File: src/rtl/mul4_ctrl_pkg.sv
// Shared types and constants for the 4x4 shift-add multiplier sequencer.
package mul4_ctrl_pkg;

  typedef enum logic [1:0] {
    IDLE = 2'd0,
    LOAD = 2'd1,
    STEP = 2'd2,
    DONE = 2'd3
  } state_t;

  localparam int                STEP_W    = 2;
  localparam logic [STEP_W-1:0] LAST_STEP = 2'd3;

  // Datapath select/enable bundle driven during each partial-product step.
  typedef struct packed {
    logic s0;
    logic s1;
    logic s2;
    logic acc_clr;
  } sel_t;

endpackage

File: src/rtl/mul4_step_decode.sv
// Combinational decode of the step counter into the datapath select bundle
// (Horner order: aH*bH, aH*bL, aL*bH, aL*bL).
module mul4_step_decode
  import mul4_ctrl_pkg::*;
(
  input  logic [1:0] k,
  output logic [3:0] sel
);

  sel_t dec;

  // NOTE: every signal written in always_comb gets a default first, so no
  // path through the block leaves it unassigned and no latch is inferred.
  always_comb begin
    dec = '0;
    unique case (k)
      2'd0: begin dec.s0 = 1'b1; dec.s1 = 1'b1; dec.acc_clr = 1'b1; end
      2'd1: begin dec.s0 = 1'b1; dec.s2 = 1'b1; end
      2'd2: begin dec.s1 = 1'b1; end
      2'd3: begin dec.s2 = 1'b1; end
      default: dec = '0;
    endcase
  end

  assign sel = dec;

endmodule

File: src/rtl/mul4_controller.sv
// Sequencing FSM for the 4x4 shift-add multiplier datapath.
// Optional MUL4_CTRL_DONE_HOLD_EN: DONE is held until ack is sampled high.
module mul4_controller
  import mul4_ctrl_pkg::*;
(
  input  logic clk,
  input  logic rst,
  input  logic start,
  input  logic ack,
  output logic ld,
  output logic s0,
  output logic s1,
  output logic s2,
  output logic acc_clr,
  output logic acc_en,
  output logic busy,
  output logic done
);

  state_t            state, state_next;
  logic [STEP_W-1:0] k, k_next;
  logic [3:0]        step_sel;
  sel_t              sel;

  mul4_step_decode u_step_decode (
    .k   (k),
    .sel (step_sel)
  );

  assign sel = step_sel;

  // NOTE: registered state uses non-blocking assignments so every flop
  // samples the pre-edge values regardless of statement order.
  always_ff @(posedge clk) begin
    if (!rst) begin
      state <= IDLE;
      k     <= '0;
    end else begin
      state <= state_next;
      k     <= k_next;
    end
  end

  always_comb begin
    state_next = state;
    k_next     = '0;
    unique case (state)
      IDLE: if (start) state_next = LOAD;
      LOAD: state_next = STEP;
      STEP: begin
        if (k == LAST_STEP) begin
          state_next = DONE;
        end else begin
          k_next = k + 2'd1;
        end
      end
      DONE: begin
`ifdef MUL4_CTRL_DONE_HOLD_EN
        if (ack) state_next = IDLE;
`else
        state_next = IDLE;
`endif
      end
      default: state_next = IDLE;
    endcase
  end

`ifndef MUL4_CTRL_DONE_HOLD_EN
  logic unused_ack;
  assign unused_ack = ack;
`endif

  // Moore outputs: decoded only from registered state and k.
  always_comb begin
    ld      = 1'b0;
    s0      = 1'b0;
    s1      = 1'b0;
    s2      = 1'b0;
    acc_clr = 1'b0;
    acc_en  = 1'b0;
    busy    = 1'b0;
    done    = 1'b0;
    unique case (state)
      IDLE: ;
      LOAD: begin
        ld   = 1'b1;
        busy = 1'b1;
      end
      STEP: begin
        s0      = sel.s0;
        s1      = sel.s1;
        s2      = sel.s2;
        acc_clr = sel.acc_clr;
        acc_en  = 1'b1;
        busy    = 1'b1;
      end
      DONE: done = 1'b1;
      default: ;
    endcase
  end

endmodule

File: config.mk
export PLATFORM = ihp-sg13g2
export DESIGN_NAME = mul4_controller
export DESIGN_NICKNAME = d
export VERILOG_FILES = /design/src/rtl/mul4_ctrl_pkg.sv /design/src/rtl/mul4_step_decode.sv /design/src/rtl/mul4_controller.sv
export SDC_FILE = /design/constraint.sdc
export NUM_CORES = 1
export LEC_CHECK = 0
export BUFFER_PORTS_ARGS = -buffer_cell sg13g2_buf_4
export CELL_PAD_IN_SITES_DETAIL_PLACEMENT = 1
export CELL_PAD_IN_SITES_GLOBAL_PLACEMENT = 1
export CORE_AREA = 30 30 93 96
export DETAILED_ROUTE_END_ITERATION = 7
export DIE_AREA = 0 0 123 126
export GPL_TIMING_DRIVEN = 1
export PLACE_DENSITY = 0.35
export SYNTH_ARGS = -nofsm -noshare
export SYNTH_HDL_FRONTEND = slang
export SYNTH_HIERARCHICAL = 1
export SYNTH_SLANG_ARGS = --single-unit
export TNS_END_PERCENT = 100
File: constraint.sdc
create_clock -name clk -period 0.8 [get_ports clk]
set_input_delay 0.24 -clock clk [delete_from_list [all_inputs] [get_ports clk]]
set_output_delay 0.24 -clock clk [all_outputs]
set_load 0.02 [all_outputs]
==> results of run 1 <==
-- power groups by stage --
stage                     Combinational, mW  Clock, mW  Sequential, mW
after CTS                             0.131      0.153           0.295
after global routing                  0.149      0.165           0.296
after floorplan                      0.0530          0           0.297
after detailed placement              0.109          0           0.297
final                                 0.138      0.145           0.295
after global placement                0.109          0           0.297
-- kinds of logic after synthesis --
group	Yosys count	synth area share [%]
buffers and inverters	3	4.525
xor gates and xnor gates	2	7.240
DFF	4	48.87
other	1	1.810
AOI/OAI and AO/OA	1	2.262
and+or+nand+nor	15	35.29
-- layer usage --
metal | vias to the layer above | part of all wire, % | wire length (um) | global-route usage (%)
Metal2 | 90 | 41 | 418 | 2.599
Metal4 | 0 | 0 | 0 | 0
Metal3 | 0 | 59 | 613 | 1.891
Metal5 | - | 0 | 0 | 0
Metal1 | 117 | - | - | -
-- layout make-up --
cell class | instances | area [sq um]
fillers | 317 | 3311
repair buffers | 14 | 237.7
flip-flops and latches | 4 | 199.6
multi-input cells | 18 | 186.9
clock buffers | 4 | 34.47
tie cells | 4 | 29.03
inverters | 2 | 10.89
-- registers in the layout, indices dropped and copies added, names as in the netlist --
signal / count
k: 2
state: 2
-- repair_timing --
| action | CTS | global route |
|---|---|---|
| setup endpoints to repair | 8 | 8 |
| pin swaps | 3 | 2 |
| setup buffers | 1 | 1 |
| hold buffers | 0 | 0 |
| resized for setup | 6 | 3 |
| endpoints found under the hold margin | 0 | 0 |
-- stage by stage --
step / worst slack [ns] / hold slack, ns / util [%]
2_1_floorplan: 0.01723 / 0.3019 / -
3_3_place_gp: -0.007248 / 0.3398 / 14.57
3_5_place_dp: 0.007505 / 0.3407 / 14.57
4_1_cts: -0.1306 / 0.2542 / 16.79
5_1_grt: -0.1657 / 0.2525 / 17.42
6_report: -0.1115 / 0.2587 / 17.42
-- worst max-delay path, stage by stage (launching register included) --
cell and delay [ns]:
dfrbpq_2 0.19, buf_2 0.07, xor2_1 0.13, buf_4 0.14
-- placed cells by master (no fill, tap or decap), drive strengths merged --
cell type	Yosys	final
inv	2	2
nor2b	2	2
xnor2	1	1
dfrbpq	4	4
and2	6	6
a21oi	1	1
nand2b	2	2
tiehi	1	4
nand3b	1	1
nor2	3	3
xor2	1	1
nand3	1	1
buf	1	18
-- worst max path at each step --
stage | from | to | slack, ns | cells after the start
global route | state[1] | s2 | -0.17 | 3
finish | state[1] | busy | -0.11 | 3
CTS | state[1] | acc_clr | -0.13 | 3
floorplan | state[1] | acc_clr | 0.02 | 2
global placement | state[0] | s0 | -0.007 | 3
detailed placement | state[1] | acc_clr | 0.008 | 3
==> results.cfg, run 1 <==
[sta]
setup_viol = 8
hold_viol_final = 0
setup_slack_ns = -0.1115
fin_tns_setup_ns = -0.8185
fin_crit_sh_pct = 113.9
slew_headroom_pct = 95.13
fanout_violations = 0
fmax_mhz = 1097
fin_crit_ns = 0.9115
drv_slew = 0
tightest_slew_ns = 0.1221
clock_skew_ns = 0.004816
rsz0062_at_grt = true

[setup_path]
startpoint_type = register
required_ns = 0.56
worstPathArrival_ns = 0.67
r2r-end = k[0]
crit_fanout = 3
cp-end-kind = primary output
r2r-start = state[1]
rr_worst_depth = 4
ff2ff_setup_slack_ns = 0.16
path_class = register to primary output

[clock_network]
clkLatencyLatePin_ns = 0.14
tritoncts = done
cts_root_buf = buf_2
clock_path_buffers = 2
numCtsBuffers = 3
cts_sinks = 4
ctsHtreeMaxLevel = 1
path_clk_slew_ns = 0.03

[global_routing]
grt_overflow_total = 0
grt_pass1_vias = 234
grt_usage_pct = 1.102
antenna_found_initial = 0
grt_pass1_wl_mm = 1.605
grt_start_max_net_pins = 7

[yosys]
synth_commonest_cells = 6 x and2_1, 4 x dfrbpq_1, 2 x inv_1, 2 x nand2b_1, 2 x nor2_1
synth_flop_cell = dfrbpq_1
syn-cell-area_sq_um = 401.0
synth_warnings = 4
synth_top_area_share_pct = 48.87
yosysMostFrequentCell = and2_1
syn_avg_cell_area_sq_um = 15.42
ys_ff_latch = 4
synthTopCellsByArea = dfrbpq_1 49%, and2_1 14%, nand2b_1 4.5%
seq_area_frac_synth_pct = 48.87
syn_inst = 26
synth.distinct_cells = 15
synth_top_cell_by_area = dfrbpq_1

[placement]
place_area_sq_um = 584.2
numPortBuffers = 10
dp_cells = 40
gp_congestion = 0.5028

[route]
wirelength_mm = 1.031
vias = 207
ant_nets = 0
drtIter0Drc = 14
drc = 0
wl_per_cell_um = 22.41
vias_per_cell = 4.500
detail_route.first_pass.iterations = 2

[pwr]
p_int_mw = 0.4592
pwr_density_cell_nw_per_um2 = 826.4
comb_power_share_pct = 23.9
switchingPower_mw = 0.1179
clkPwrFrac_pct = 25.1
max-vdd-ir-drop_v = 0.002625
leakagePower_nw = 207.1
power_mw = 0.5773
p_sw_share_pct = 20.42
pwr-share-seq_pct = 51.0

[layout]
finalNetCount = 51
layoutNonFillerInstCount = 46
area.growth.synth_to_final_pct = 74.21
final_area_sq_um = 698.5
drive_above_1_share_pct = 50.00
n_antenna_cell = 0

[die]
dieHeight_um = 126
die_x_um = 123
n_tap_cell = 0
placementRows = 17
io_pins = 12
die_area_sq_um = 15500
initial_core_util_pct = 10.00
coreArea_sq_um = 4010

[worst_hold_path]
holdPathStages = 3
hold_start = rst
min_to = state[0]
hold_path_class = input pin to register

[outcome]
violations = setup timing
run_status = finished with violations

[flow_run]
maxCapViolCount = 0
Note: power is estimated with default switching activity, not from simulation.
==> run 2: changes to the inputs <==
--- a/config.mk
+++ b/config.mk
@@ -12,6 +12,7 @@
 export DETAILED_ROUTE_END_ITERATION = 7
 export DIE_AREA = 0 0 123 126
 export GPL_TIMING_DRIVEN = 1
+export MAX_ROUTING_LAYER = Metal4
 export PLACE_DENSITY = 0.35
 export SYNTH_ARGS = -nofsm -noshare
 export SYNTH_HDL_FRONTEND = slang
==> results.cfg, run 2 (same netlist as run 1, synthesis figures left out) <==
[outcome]
run_status = finished with violations
violations = setup timing

[clock_network]
clock_path_buffers = 2
cts_root_buf = buf_2
numCtsBuffers = 3
path_clk_slew_ns = 0.03
tritoncts = done
cts_sinks = 4
ctsHtreeMaxLevel = 1
clkLatencyLatePin_ns = 0.14
holdBufCountCts = 0

[layout]
drive_above_1_share_pct = 50.00
largestRegisters = k: 2 flops, state: 2 flops
final_common_cell = buf_8
area.growth.synth_to_final_pct = 74.21
nFillCells = 317
finalNetCount = 51
layoutNonFillerInstCount = 46
register_area_sq_um = 199.6
final_cell_mix = 6 x buf_8, 5 x buf_4, 4 x and2_2, 4 x buf_2, 4 x tiehi
multi_input_area_sq_um = 186.9
n_antenna_cell = 0

[sta]
fin_tns_setup_ns = -0.8252
setup_slack_ns = -0.1123
hold_viol_final = 0
drv_slew = 0
fanout_violations = 0
slew_headroom_pct = 95.10
clock_skew_ns = 0.004817
tightest_slew_ns = 0.1230
fmax_mhz = 1096
rsz0062_at_grt = true
setup_viol = 8
fin_crit_sh_pct = 114.0
fin_crit_ns = 0.9123

[placement]
gp_congestion = 0.6206
numPortBuffers = 10
dp_cells = 40

[route]
ant_nets = 0
wirelength_mm = 1.034
drtIter0Drc = 13
vias = 208
wl_per_cell_um = 22.48
drc = 0
vias_per_cell = 4.522
detail_route.first_pass.iterations = 2

[flow_run]
maxCapViolCount = 0

[die]
die_x_um = 123
n_tap_cell = 0
io_pins = 12
initial_core_util_pct = 10.00
placementRows = 17
die_area_sq_um = 15500
dieHeight_um = 126
coreArea_sq_um = 4010

[setup_path]
startpoint_type = register
rr_worst_depth = 4
required_ns = 0.56
slowest_stage = dfrbpq_2
crit_fanout = 3
worstPathArrival_ns = 0.67
max_stage_delay_ns = 0.19
path_class = register to primary output
cp-end-kind = primary output
crit_chain = buf_2 > xor2_1 > buf_4

[pwr]
pwr_density_cell_nw_per_um2 = 826.8
leakagePower_nw = 207.1
max-vdd-ir-drop_v = 0.002625

[global_routing]
grt_usage_pct = 1.536
grt_pass1_wl_mm = 1.620
antenna_found_initial = 0
grt_start_max_net_pins = 7
grt_pass1_vias = 234
grt_overflow_total = 0

[worst_hold_path]
holdPathStages = 3
hold_path_class = input pin to register
run 2: final cells by class:
cell class                 count  area share [%]
clock buffer                   4           4.935
inverter                       2           1.558
multi-input combinational     18           26.75
sequential                     4           28.57
tie                            4           4.156
timing repair buffer          14           34.03
run 2: what timing repair did:
action	in CTS	in global routing
endpoints found under the hold margin	0	0
pin swaps	3	2
endpoints found under the setup margin	8	8
cloned	0	0
setup buffers	1	1
resized for setup	6	3
run 2: power breakdown:
group	switching (mW)	internal, mW
clock network	0.0577	0.0873
registers	0.00792	0.287
logic	0.0526	0.0851
total	0.118	0.459
run 2: metrics by stage:
step                cell area [sq um]  power [mW]  hold slack (ns)  utilization (%)  setup slack [ns]
detailed placement              584.2      0.4061           0.3407            14.57          0.007505
floorplan                       431.8      0.3498           0.3019                -           0.01723
finish                          698.5      0.5775           0.2586            17.42           -0.1123
global placement                584.2      0.4065           0.3398            14.57         -0.007248
CTS                             673.1      0.5789           0.2542            16.79           -0.1306
global route                    698.5      0.6098           0.2525            17.42           -0.1657
run 2: worst paths after layout:
path             from  slack [ns]        to
min reg2reg      k[0]        0.34      k[0]
max          state[1]       -0.11      busy
max reg2reg  state[1]        0.16      k[0]
min               rst        0.26  state[0]
run 2: critical path, delay by kind of cell, from the launching register on:
| family | cells | cell delay, ns |
|---|---|---|
| XOR/XNOR | 1 | 0.13 |
| buffers and inverters | 2 | 0.21 |
| flip-flops | 1 | 0.19 |
run 2: per-layer routing:
| metal | global-route usage, % | vias to the layer above | wire length, um |
|---|---|---|---|
| Metal1 | - | 117 | - |
| Metal5 | - | - | 0 |
| Metal3 | 1.914 | 0 | 619 |
| Metal2 | 2.569 | 91 | 415 |
| Metal4 | 0 | 0 | 0 |
